[config.mk]
export PLATFORM = asap7
export DESIGN_NAME = div_seq_ctrl_flat
export DESIGN_NICKNAME = d
export VERILOG_FILES = /design/src/rtl/div_seq_ctrl_if.sv /design/src/rtl/div_seq_ctrl.sv /design/src/flat_wrapper.sv
export SDC_FILE = /design/constraint.sdc
export NUM_CORES = 1
export LEC_CHECK = 0
export BUFFER_PORTS_ARGS = -buffer_cell BUFx2_ASAP7_75t_R
export CORE_ASPECT_RATIO = 1.75
export CORE_MARGIN = 1.2
export CORE_UTILIZATION = 45
export CORNER = BC
export CTS_BUF_LIST = BUFx4_ASAP7_75t_R
export DETAILED_ROUTE_END_ITERATION = 10
export PLACE_DENSITY = 0.66
export REMOVE_ABC_BUFFERS = 1
export SETUP_SLACK_MARGIN = 30.0
export SYNTH_ARGS = -nofsm -noshare
export SYNTH_HDL_FRONTEND = slang
export SYNTH_SLANG_ARGS = --single-unit
[constraint.sdc]
# times in ps, capacitances in fF
create_clock -name clk -period 405 [get_ports clk]
set_input_delay 60.75 -clock clk [delete_from_list [all_inputs] [get_ports clk]]
set_output_delay 60.75 -clock clk [all_outputs]
set_load 5 [all_outputs]
[src/rtl/div_seq_ctrl_if.sv]
// div_seq_ctrl_if: divide request/result bundle
//   master: drives start, is_signed, srca, srcb; observes busy, done, quotient, remainder, overflow
//   slave : the divide controller side
interface div_seq_ctrl_if #(parameter int WIDTH = 32);
   logic             start;
   logic             is_signed;
   logic [WIDTH-1:0] srca;
   logic [WIDTH-1:0] srcb;
   logic             busy;
   logic             done;
   logic [WIDTH-1:0] quotient;
   logic [WIDTH-1:0] remainder;
   logic             overflow;
   modport master(output start, is_signed, srca, srcb,
                  input busy, done, quotient, remainder, overflow);
   modport slave(input start, is_signed, srca, srcb,
                 output busy, done, quotient, remainder, overflow);
endinterface

[src/rtl/div_seq_ctrl.sv]
// div_seq_ctrl: multicycle non-restoring integer divide controller (signed/unsigned)
//   clk, rst : clock, asynchronous active-high reset
//   bus      : slave side of div_seq_ctrl_if (start/operands in, busy/done/results out)
module div_seq_ctrl #(parameter int WIDTH = 32) (
   input logic          clk,
   input logic          rst,
   div_seq_ctrl_if.slave bus
);
   localparam int CW = $clog2(WIDTH + 1);
   typedef enum logic [1:0] {IDLE, ITER, FIX, DONE} state_t;
   state_t           r_state, w_next;
   logic [WIDTH-1:0] r_a, r_b, r_q, r_quo, r_rem, w_mag_a, w_mag_b, w_rm, w_min;
   logic [WIDTH:0]   r_r, w_r_new, w_bx;
   logic [CW-1:0]    r_cnt;
   logic             r_ovf, r_a_neg, r_q_neg, w_div0, w_sovf, w_sa, w_sb;
   assign w_min   = {1'b1, {(WIDTH-1){1'b0}}};
   assign w_div0  = bus.srcb == '0;
   assign w_sovf  = bus.is_signed && bus.srca == w_min && bus.srcb == '1;
   assign w_sa    = bus.is_signed & bus.srca[WIDTH-1];
   assign w_sb    = bus.is_signed & bus.srcb[WIDTH-1];
   assign w_mag_a = w_sa ? -bus.srca : bus.srca;
   assign w_mag_b = w_sb ? -bus.srcb : bus.srcb;
   assign w_bx    = {1'b0, r_b};
   // one non-restoring step: shift in the next dividend bit, add or subtract by remainder sign
   assign w_r_new = {r_r[WIDTH-1:0], r_a[WIDTH-1]} + (r_r[WIDTH] ? w_bx : -w_bx);
   // final correction of a negative partial remainder; only the low WIDTH bits survive
   assign w_rm    = r_r[WIDTH] ? r_r[WIDTH-1:0] + r_b : r_r[WIDTH-1:0];
   assign bus.busy      = r_state != IDLE;
   assign bus.done      = r_state == DONE;
   assign bus.quotient  = r_quo;
   assign bus.remainder = r_rem;
   assign bus.overflow  = r_ovf;
   always_ff @(posedge clk or posedge rst)
      if (rst) r_state <= IDLE;
      else     r_state <= w_next;
   always_comb begin
      w_next = r_state;
      case (r_state)
         IDLE:    w_next = !bus.start ? IDLE : (w_div0 || w_sovf) ? DONE : ITER;
         ITER:    w_next = r_cnt == CW'(1) ? FIX : ITER;
         FIX:     w_next = DONE;
         default: w_next = IDLE;
      endcase
   end
   always_ff @(posedge clk or posedge rst)
      if (rst) begin
         r_a     <= '0;
         r_b     <= '0;
         r_q     <= '0;
         r_r     <= '0;
         r_cnt   <= '0;
         r_quo   <= '0;
         r_rem   <= '0;
         r_ovf   <= 1'b0;
         r_a_neg <= 1'b0;
         r_q_neg <= 1'b0;
      end else begin
         case (r_state)
            IDLE:
               if (bus.start) begin
                  if (w_div0 || w_sovf) begin
                     r_quo <= '0;
                     r_rem <= w_div0 ? bus.srca : '0;
                     r_ovf <= 1'b1;
                  end else begin
                     r_a     <= w_mag_a;
                     r_b     <= w_mag_b;
                     r_r     <= '0;
                     r_cnt   <= CW'(WIDTH);
                     r_ovf   <= 1'b0;
                     r_a_neg <= w_sa;
                     r_q_neg <= w_sa ^ w_sb;
                  end
               end
            ITER: begin
               r_r   <= w_r_new;
               r_a   <= r_a << 1;
               r_q   <= {r_q[WIDTH-2:0], ~w_r_new[WIDTH]};
               r_cnt <= r_cnt - CW'(1);
            end
            FIX: begin
               r_quo <= r_q_neg ? -r_q : r_q;
               r_rem <= r_a_neg ? -w_rm : w_rm;
            end
            default: ;
         endcase
      end
endmodule

[src/flat_wrapper.sv]
// flat-port wrapper written by rule: the top's interface ports become plain ports
module div_seq_ctrl_flat 
#(parameter int WIDTH = 32)
  (clk, rst, bus_start, bus_is_signed, bus_srca, bus_srcb, bus_busy, bus_done, bus_quotient, bus_remainder, bus_overflow);
  div_seq_ctrl_if #(.WIDTH(WIDTH)) bus_i ();
  input logic clk;
  input logic rst;
  input wire logic [$bits(bus_i.start)-1:0] bus_start;
  input wire logic [$bits(bus_i.is_signed)-1:0] bus_is_signed;
  input wire logic [$bits(bus_i.srca)-1:0] bus_srca;
  input wire logic [$bits(bus_i.srcb)-1:0] bus_srcb;
  output wire logic [$bits(bus_i.busy)-1:0] bus_busy;
  output wire logic [$bits(bus_i.done)-1:0] bus_done;
  output wire logic [$bits(bus_i.quotient)-1:0] bus_quotient;
  output wire logic [$bits(bus_i.remainder)-1:0] bus_remainder;
  output wire logic [$bits(bus_i.overflow)-1:0] bus_overflow;
  assign bus_i.start = bus_start;
  assign bus_i.is_signed = bus_is_signed;
  assign bus_i.srca = bus_srca;
  assign bus_i.srcb = bus_srcb;
  assign bus_busy = bus_i.busy;
  assign bus_done = bus_i.done;
  assign bus_quotient = bus_i.quotient;
  assign bus_remainder = bus_i.remainder;
  assign bus_overflow = bus_i.overflow;
  div_seq_ctrl #(.WIDTH(WIDTH)) u_core (.clk(clk), .rst(rst), .bus(bus_i));
endmodule
==> flow_summary.yaml, run 1 <==
worst_setup_path:
  r2r_end: "u_core.bus.remainder[26]"
  worst_setup_path_end_kind: "flip-flop"
  critical_path_class: "reg2reg"
  ff2ff_path_depth: 16
  r2r_start: "u_core.r_b[1]"
  path_max_fanout: 4
  worstSetupEndpoint: "u_core.bus.remainder[26]"
  crit_arrival_ps: 479
  startpoint: "u_core.r_b[1]"
  rrSetupSlack_ps: -18
  start_kind: "flip-flop"
  critPathRequiredTime_ps: 462
cells_and_area:
  layout_common_cells: "BUFx3, DFFASRHQNx1, TIEHIx1"
  nets: 2768
  final_cells: 2959
  fillers: 3299
  final_common_cell: "BUFx3"
  design_area_sq_um: 337.8
  n_antenna_cell: 0
  syn_to_final_growth_pct: 18.15
  drive_gt1_share_pct: 43.83
cts:
  cts_sinks: 204
  clk_latency_ps: 74
  clk_path_buf_depth: 3
  hold_buffers: 0
  numCtsBuffers: 35
  clk_root_buffer_cell: "BUFx4"
  cts_tree: "built"
  clk_pin_slew_ps: 16
  htreeDepth: 2
logic_synthesis:
  synth_seq_cells: 204
  yosys_warnings: 1
  synth_cells: 2176
  ys_seq_area_share_pct: 27.05
  ys.flop_type: "DFFASRHQNx1"
  synth_area_sq_um: 285.9
  async_reset_ff_share_pct: 100.0
  avgSynthCellArea_sq_um: 0.1314
  synth.distinct_cells: 42
sta:
  fin_skew_ps: 5.780
  fin_setup_tns_ps: -82.42
  slew_headroom_pct: 46.99
  fmax_mhz: 2367
  setup_viol: 9
  setup_slack_ps: -17.53
  tightest_slew_ps: 169.6
  drv_slew: 0
  hold_viol_final: 0
  min_period_ps: 422.5
  rsz0062_at_grt: "yes"
  fin_crit_sh_pct: 104.3
route:
  drc: 0
  viasPerCell: 7.949
  wl_per_cell_um: 2.640
  ant_nets: 0
  first_pass_iters: 4
  drtIter0Drc: 596
  wirelength_um: 7811
  num_vias: 23520
  wl_m4_um: 688
  wl_m2_um: 2431
  wl_m3_um: 4406
placed_design:
  dp_cells: 2852
  dp_slack_ps: -42.81
  hpwl_um: 6232
  io_buffers: 134
  place_area_sq_um: 324.7
  place_congestion: 0.6040
hold_path:
  min_path_type: "in2reg"
status:
  outcome: "finished with violations"
  violations: "setup timing"
die:
  start_util_pct: 45.66
  pin_count: 135
  row_count: 122
  fp.dieH_um: 35.74
  die-area_sq_um: 766.8
  core_sq_um: 626.1
  die_width_um: 21.45
global_route:
  grt_pass1_vias: 21480
  grt-ovfl-total: 0
  grt_first_pass_wirelength_um: 11690
  grtUsageTotal_pct: 11.96
  grt_max_degree: 63
job:
  drv_cap: 0
## final cells by class
cell class | count | area (sq um) | area share, %
Clock buffer | 44 | 4.491 | 1.329
Clock inverter | 10 | 0.6415 | 0.1899
Inverter | 176 | 7.786 | 2.305
Multi-Input combinational cell | 1630 | 191.0 | 56.53
Sequential cell | 204 | 77.33 | 22.89
Tap cell | 244 | 7.115 | 2.106
Tie cell | 204 | 8.923 | 2.642
Timing Repair Buffer | 447 | 40.53 | 12.00
## cells in the mapped netlist (9+ instances only)
master       count  area share, %
BUFx2          164            4.2
AO221x1         35            1.8
AO22x1          19           0.87
AOI21x1         66            2.7
OA211x2         28            1.1
NAND3x1         13           0.73
AND5x1          25            1.0
XNOR2x2        169            9.5
AO21x1         141            4.3
NOR2x1          53            1.6
OR2x2           35            1.1
OA22x2          10           0.51
AND4x1          60            2.1
AO32x1          64            2.6
OR5x1           17           0.69
OR4x1           39            1.4
AO31x2           9           0.73
XOR2x2          81            4.5
AO211x2         14            1.1
OAI21x1         53            2.2
OA222x2         33            2.0
OR3x1           96            2.9
INVx1          175            2.7
NAND2x1        147            4.5
MAJx2           30            1.4
OAI22x1         21            1.1
DFFASRHQNx1    204             27
OA21x2         118            4.2
AND2x2         114            3.5
AND3x1          93            2.8
## routing by layer
layer	part of all wire (%)	GRT usage, %	vias up
M2	31	23.42	13180
M1	-	-	8701
M4	8.8	1.902	171
M3	56	28.59	1463
M5	3.6	3.365	2
M7	0.064	0	-
M6	0	0	2
## flip-flops by register name, summed over array words and instances, names as in the netlist
| signal | flops |
|---|---|
| u_core.r_a_neg | 1 |
| u_core.r_q_neg | 1 |
| u_core.r_a | 32 |
| u_core.r_r | 33 |
| u_core.r_state | 2 |
| u_core.bus.quotient | 32 |
| u_core.r_cnt | 6 |
| u_core.bus.remainder | 32 |
| u_core.r_b | 32 |
| u_core.r_q | 32 |
| u_core.bus.overflow | 1 |
## cells by family (layout without fill, tap and decap cells)
kind of cell / Yosys count / count (layout) / synth area share [%]
AND/OR/NAND/NOR: 698 / 698 / 22.78
AO/OA/AOI/OAI: 649 / 650 / 27.67
buffers and inverters: 342 / 677 / 6.941
XOR/XNOR: 250 / 250 / 14.02
flip-flops: 204 / 204 / 27.05
adder cells (fa/ha/maj): 32 / 32 / 1.520
other: 1 / 204 / 0.01530
## worst min path at each step
stage	cells past startpoint	endpoint	from	slack, ps
2_1_floorplan	1	u_core.r_cnt[4]	u_core.r_cnt[4]	37
3_3_place_gp	1	u_core.r_cnt[4]	u_core.r_cnt[4]	39
3_5_place_dp	1	u_core.r_cnt[4]	u_core.r_cnt[4]	39
4_1_cts	3	u_core.bus.remainder[18]	bus_srca[18]	0.9
5_1_grt	2	u_core.bus.remainder[27]	bus_srca[27]	3
6_report	3	u_core.bus.remainder[18]	bus_srca[18]	6
## critical path, cell delays in order, from the launching register on
cell and delay, ps:
DFFASRHQNx1 47, INVx2 14, FAx1 21, MAJx2 27, OAI21x1 17, BUFx6f 17
AOI211x1 29, BUFx3 26, OA211x2 23, XNOR2x2 22, OA31x2 20, OR5x1 29
OR5x1 38, NOR2x1 15, AO21x1 16, XOR2x2 25, AO21x1 13
## timing repair
item                       CTS  global route
setup buffers               36            16
setup endpoints to repair   45            83
pin swaps                   74            52
gates cloned                 1             0
resized for setup           42            12
## metrics by stage
step	hold WS, ps	util [%]
floorplan	36.93	-
global placement	38.64	51.86
detailed placement	39.28	51.86
CTS	0.8511	53.61
global route	2.555	53.95
finish	6.132	53.95
Power of run 1 is not shown: default switching activity piles up to over one toggle a cycle in this logic, so the estimate is an artifact.
==> inputs of run 2 (changes only) <==
--- a/config.mk
+++ b/config.mk
@@ -6,11 +6,11 @@
 export NUM_CORES = 1
 export LEC_CHECK = 0
 export BUFFER_PORTS_ARGS = -buffer_cell BUFx2_ASAP7_75t_R
+export CAP_MARGIN = 15
 export CORE_ASPECT_RATIO = 1.75
 export CORE_MARGIN = 1.2
 export CORE_UTILIZATION = 45
 export CORNER = BC
-export CTS_BUF_LIST = BUFx4_ASAP7_75t_R
 export DETAILED_ROUTE_END_ITERATION = 10
 export PLACE_DENSITY = 0.66
 export REMOVE_ABC_BUFFERS = 1
==> run 2 against run 1 <==
Compared with the run above:
- register-to-register slack better by 4 ps
- sequential share of layout area hardly changed
- critical path type unchanged
- final cell count shrank 0.95%
- the run still ends with setup timing unresolved
==> flow_summary.yaml, run 2 (synthesized netlist as in run 1, its figures left out) <==
global_route:
  grt_pass1_vias: 21290
  grt_first_pass_wirelength_um: 11630
  grt_max_degree: 63
  grt-ovfl-total: 0
  grtUsageTotal_pct: 11.84
cts:
  hold_buffers: 0
  htreeDepth: 1
  clk_root_buffer_cell: "BUFx8"
  cts_sinks: 204
  clk_path_buf_depth: 3
  clk_latency_ps: 66
  clk_pin_slew_ps: 18
  numCtsBuffers: 12
  cts_tree: "built"
sta:
  slew_headroom_pct: 46.52
  fin_crit_sh_pct: 103.4
  setup_slack_ps: -13.70
  fin_skew_ps: 7.923
  drv_slew: 0
  setup_viol: 8
  min_period_ps: 418.7
  whs_ps: 14.20
  hold_viol_final: 0
  fmax_mhz: 2388
  rsz0062_at_grt: "yes"
  tightest_slew_ps: 171.1
status:
  violations: "setup timing"
  outcome: "finished with violations"
cells_and_area:
  layout_common_cells: "BUFx3, DFFASRHQNx1, TIEHIx1"
  nets: 2752
  largest-register: "u_core.r_r"
  syn_to_final_growth_pct: 18.38
  final_common_cell: "BUFx3"
  utilization_pct: 54.05
  fillers: 3269
  n_antenna_cell: 0
  largest_reg_flops: 33
  drive_gt1_share_pct: 43.25
worst_setup_path:
  start_kind: "flip-flop"
  worst_setup_path_end_kind: "flip-flop"
  rrSetupSlack_ps: -14
  path_cells: "INVx2 > FAx1 > MAJx2 > OAI21x1 > BUFx6f > AOI211x1 > BUFx3 > OA211x2 > XNOR2x2 > OA31x2 > OR5x1 > OR5x1 > NOR2x1 > AO21x1 > XOR2x2 > AO21x1"
  path_max_fanout: 4
  cp_slowest_stage_delay_ps: 48
  critPathRequiredTime_ps: 452
  cp_slowest_cell: "DFFASRHQNx1"
  critical_path_class: "reg2reg"
  crit_arrival_ps: 466
route:
  ant_nets: 0
  wl_m2_um: 2458
  first_pass_iters: 4
  num_vias: 23520
  wl_m3_um: 4501
  wirelength_um: 7841
  drtIter0Drc: 591
  drc: 0
  viasPerCell: 8.025
  wl_per_cell_um: 2.675
  wl_m4_um: 659
hold_path:
  min_path_type: "in2reg"
die:
  pin_count: 135
  fp.dieH_um: 35.74
  core_sq_um: 626.1
  row_count: 122
  die_width_um: 21.45
  die-area_sq_um: 766.8
  start_util_pct: 45.66
placed_design:
  place_congestion: 0.6040
  io_buffers: 134
  hpwl_um: 6232
job:
  drv_cap: 0
## run 2: changes by cell type in the layout (fill, tap and decap cells not counted), moves of 3 or more
cell and change:
BUFx8 +3, NOR2x1 +3, BUFx6f -4, BUFx4 -44, BUFx3 +9, AND3x4 +3
NOR2x2 -3, BUFx16f +10, INVx2 -7
## run 2: final cells by class
class	count	area [sq um]	area share [%]
Inverter	176	7.829	2.313
Tap cell	244	7.115	2.102
Sequential cell	204	77.33	22.85
Timing Repair Buffer	454	41.12	12.15
Clock inverter	5	1.152	0.3403
Tie cell	204	8.923	2.637
Clock buffer	14	3.966	1.172
Multi-Input combinational cell	1630	191.0	56.44
## run 2: per-stage QoR
step                setup WS [ps]  instances  instance area, sq um  TNS, ps
finish                     -13.70       2931                 338.4   -51.69
global route               -18.61       2931                 338.4   -106.1
CTS                        -12.43       2907                 335.6   -43.81
detailed placement         -42.81       2852                 324.7    -5635
global placement           -40.18       2852                 324.7    -5272
floorplan                  -349.7       2213                 282.6   -41740
## run 2: timing repair
item / in CTS / in global routing
pin swaps: 86 / 33
resized for setup: 43 / 23
cloned: 2 / 7
hold endpoints to repair: 0 / 0
setup endpoints to repair: 94 / 86
setup buffers: 34 / 17
## run 2: layer usage
layer	global-route usage, %	up-vias	share of wire [%]
M5	2.459	0	2.8
M2	23.51	13350	31
M7	0	-	0
M4	1.578	140	8.4
M6	0	0	0
M1	-	8658	-
M3	28.90	1378	57
## run 2: final timing paths
check | from | end | cells past startpoint
max | u_core.r_b[1] | u_core.bus.remainder[26] | 16
min in group asynchronous | rst | u_core.bus.remainder[1] | 2
max reg2reg | u_core.r_b[1] | u_core.bus.remainder[26] | 16
min | bus_srca[18] | u_core.bus.remainder[18] | 3
min reg2reg | u_core.r_cnt[4] | u_core.r_cnt[4] | 1
max in group asynchronous | rst | u_core.r_q[6] | 3
## run 2: worst max-delay path, delay by kind of cell, from the launching register on
family | cells | cell delay, ps
AOI/OAI and AO/OA | 6 | 115
and+or+nand+nor | 3 | 83
buffers and inverters | 3 | 55
DFF | 1 | 48
adders and majority gates | 2 | 48
xor gates and xnor gates | 2 | 47
Power of run 2 is left out for the same reason.
==> inputs of run 3 (changes only) <==
--- a/config.mk
+++ b/config.mk
@@ -7,12 +7,14 @@
 export LEC_CHECK = 0
 export BUFFER_PORTS_ARGS = -buffer_cell BUFx2_ASAP7_75t_R
 export CAP_MARGIN = 15
+export CELL_PAD_IN_SITES_DETAIL_PLACEMENT = 1
+export CELL_PAD_IN_SITES_GLOBAL_PLACEMENT = 1
 export CORE_ASPECT_RATIO = 1.75
 export CORE_MARGIN = 1.2
 export CORE_UTILIZATION = 45
 export CORNER = BC
 export DETAILED_ROUTE_END_ITERATION = 10
-export PLACE_DENSITY = 0.66
+export PLACE_DENSITY_LB_ADDON = 0.1
 export REMOVE_ABC_BUFFERS = 1
 export SETUP_SLACK_MARGIN = 30.0
 export SYNTH_ARGS = -nofsm -noshare
==> run 3 against run 2 <==
Compared with the run above:
- the run still ends with setup timing unresolved
- final cell count down 0.20%
- clock-buffer cell count unchanged
- sequential share of layout area about the same
- register-to-register slack better by 3 ps
- maximum frequency up 0.69%
- non-clock buffer count down 6
- clock skew down 0.57 ps
- die area unchanged
- via count up 0.21%
- setup slack better by 2.9 ps
- core utilization down 0.11 points
- critical endpoint is now u_core.bus.remainder[29]
- largest cell class unchanged
==> flow_summary.yaml, run 3 (synthesized netlist as in run 1, its figures left out) <==
sta:
  fin_skew_ps: 7.351
  fmax_mhz: 2405
  min_period_ps: 415.8
  tightest_slew_ps: 150.2
  fin_crit_sh_pct: 102.7
  drv_slew: 0
  whs_ps: 11.35
  setup_slack_ps: -10.82
  setup_viol: 7
  hold_viol_final: 0
  rsz0062_at_grt: "yes"
  slew_headroom_pct: 53.08
cts:
  clk_latency_ps: 66
  hold_buffers: 0
  clk_pin_slew_ps: 25
  clk_root_buffer_cell: "BUFx8"
  cts_sinks: 204
  cts_tree: "built"
  htreeDepth: 1
  clk_path_buf_depth: 3
  numCtsBuffers: 12
job:
  drv_cap: 0
worst_setup_path:
  crit_arrival_ps: 465
  path_max_fanout: 8
  start_kind: "flip-flop"
  critPathRequiredTime_ps: 454
  worst_setup_path_end_kind: "flip-flop"
  critical_path_class: "reg2reg"
global_route:
  grt_first_pass_wirelength_um: 12530
  top_usage_layer: "M3"
  grt_pass1_vias: 22300
  grt-ovfl-total: 0
  use_m4_pct: 1.710
  grtUsageTotal_pct: 12.97
  grt_util_m3_pct: 32.06
  use_m2_pct: 24.85
  grt_max_degree: 72
die:
  fp.dieH_um: 35.74
  die-area_sq_um: 766.8
  row_count: 122
  pin_count: 135
  die_width_um: 21.45
  core_sq_um: 626.1
  start_util_pct: 45.66
cells_and_area:
  drive_gt1_share_pct: 43.19
  largest-register: "u_core.r_r"
  n_antenna_cell: 0
  syn_to_final_growth_pct: 18.13
  nets: 2746
  final_common_cell: "BUFx3"
  layout_common_cells: "BUFx3, DFFASRHQNx1, TIEHIx1"
  largest_reg_flops: 33
  final_cells: 2925
status:
  violations: "setup timing"
  outcome: "finished with violations"
route:
  ant_nets: 0
  wl_m4_um: 602
  wl_per_cell_um: 2.918
  viasPerCell: 8.058
  drc: 0
  wl_m3_um: 4935
  num_vias: 23570
  drtIter0Drc: 451
  wl_m2_um: 2710
  wirelength_um: 8536
  first_pass_iters: 5
placed_design:
  dp_cells: 2854
  place_congestion: 0.6334
  io_buffers: 134
  hpwl_um: 6878
hold_path:
  min_path_type: "in2reg"
==> run 3: cell count changes in the layout (fill, tap and decap cells not counted), sizes merged <==
cell     change
INV          +1
CKINVDC      -1
BUF          -6
==> run 3: path summary, 6_finish.rpt <==
check | start | endpoint | slack [ps] | depth (start not counted)
worst min-delay path | bus_srca[18] | u_core.bus.remainder[18] | 11 | 3
min in group asynchronous | rst | u_core.bus.quotient[18] | 12 | 2
max in group asynchronous | rst | u_core.r_b[29] | 289 | 3
worst max register to register | u_core.r_r[0] | u_core.bus.remainder[29] | -11 | 15
worst max-delay path | u_core.r_r[0] | u_core.bus.remainder[29] | -11 | 15
worst min register to register | u_core.r_cnt[4] | u_core.r_cnt[4] | 40 | 1
==> run 3: critical path: stages (launching register included) <==
cell and delay, ps:
DFFASRHQNx1 48, NOR2x1 15, FAx1 25, MAJx2 30, OAI21x1 16, OA211x2 32, OR4x1 31, OR5x1 35
AO21x1 21, OR5x1 39, NOR3x1 16, BUFx6f 17, AND3x1 19, OR2x2 14, XOR2x2 23, AO222x2 17
==> run 3: per-layer routing <==
| metal | up-vias | share of wire [%] |
|---|---|---|
| M5 | 2 | 3.4 |
| M6 | 0 | 0 |
| M2 | 13630 | 32 |
| M3 | 1151 | 58 |
| M1 | 8647 | - |
| M4 | 143 | 7.1 |
| M7 | - | 0 |
==> run 3: through the flow <==
stage | cell area (sq um) | setup TNS, ps | utilization (%) | setup WS (ps)
3_3_place_gp | 325.0 | -5966 | 51.91 | -45.07
5_1_grt | 337.7 | -148.3 | 53.94 | -19.17
2_1_floorplan | 282.6 | -41740 | - | -349.7
3_5_place_dp | 325.0 | -6512 | 51.91 | -49.54
4_1_cts | 334.8 | -32.85 | 53.47 | -9.048
6_report | 337.7 | -41.64 | 53.94 | -10.82
==> run 3: layout make-up <==
cell class                      instances  area, sq um
Multi-Input combinational cell       1630        191.1
Sequential cell                       204        77.33
Tap cell                              244        7.115
Clock inverter                          5       0.7290
Inverter                              176        7.786
Tie cell                              204        8.923
Clock buffer                           14        3.907
Fill cell                            4428        288.4
Timing Repair Buffer                  448        40.78
==> run 3: repair_timing <==
| item | CTS | global route |
|---|---|---|
| setup buffers | 34 | 14 |
| hold endpoints to repair | 0 | 0 |
| pin swaps | 88 | 66 |
| setup endpoints to repair | 129 | 106 |
| resized for setup | 34 | 36 |
| cloned | 3 | 1 |
Power of run 3 is left out for the same reason.
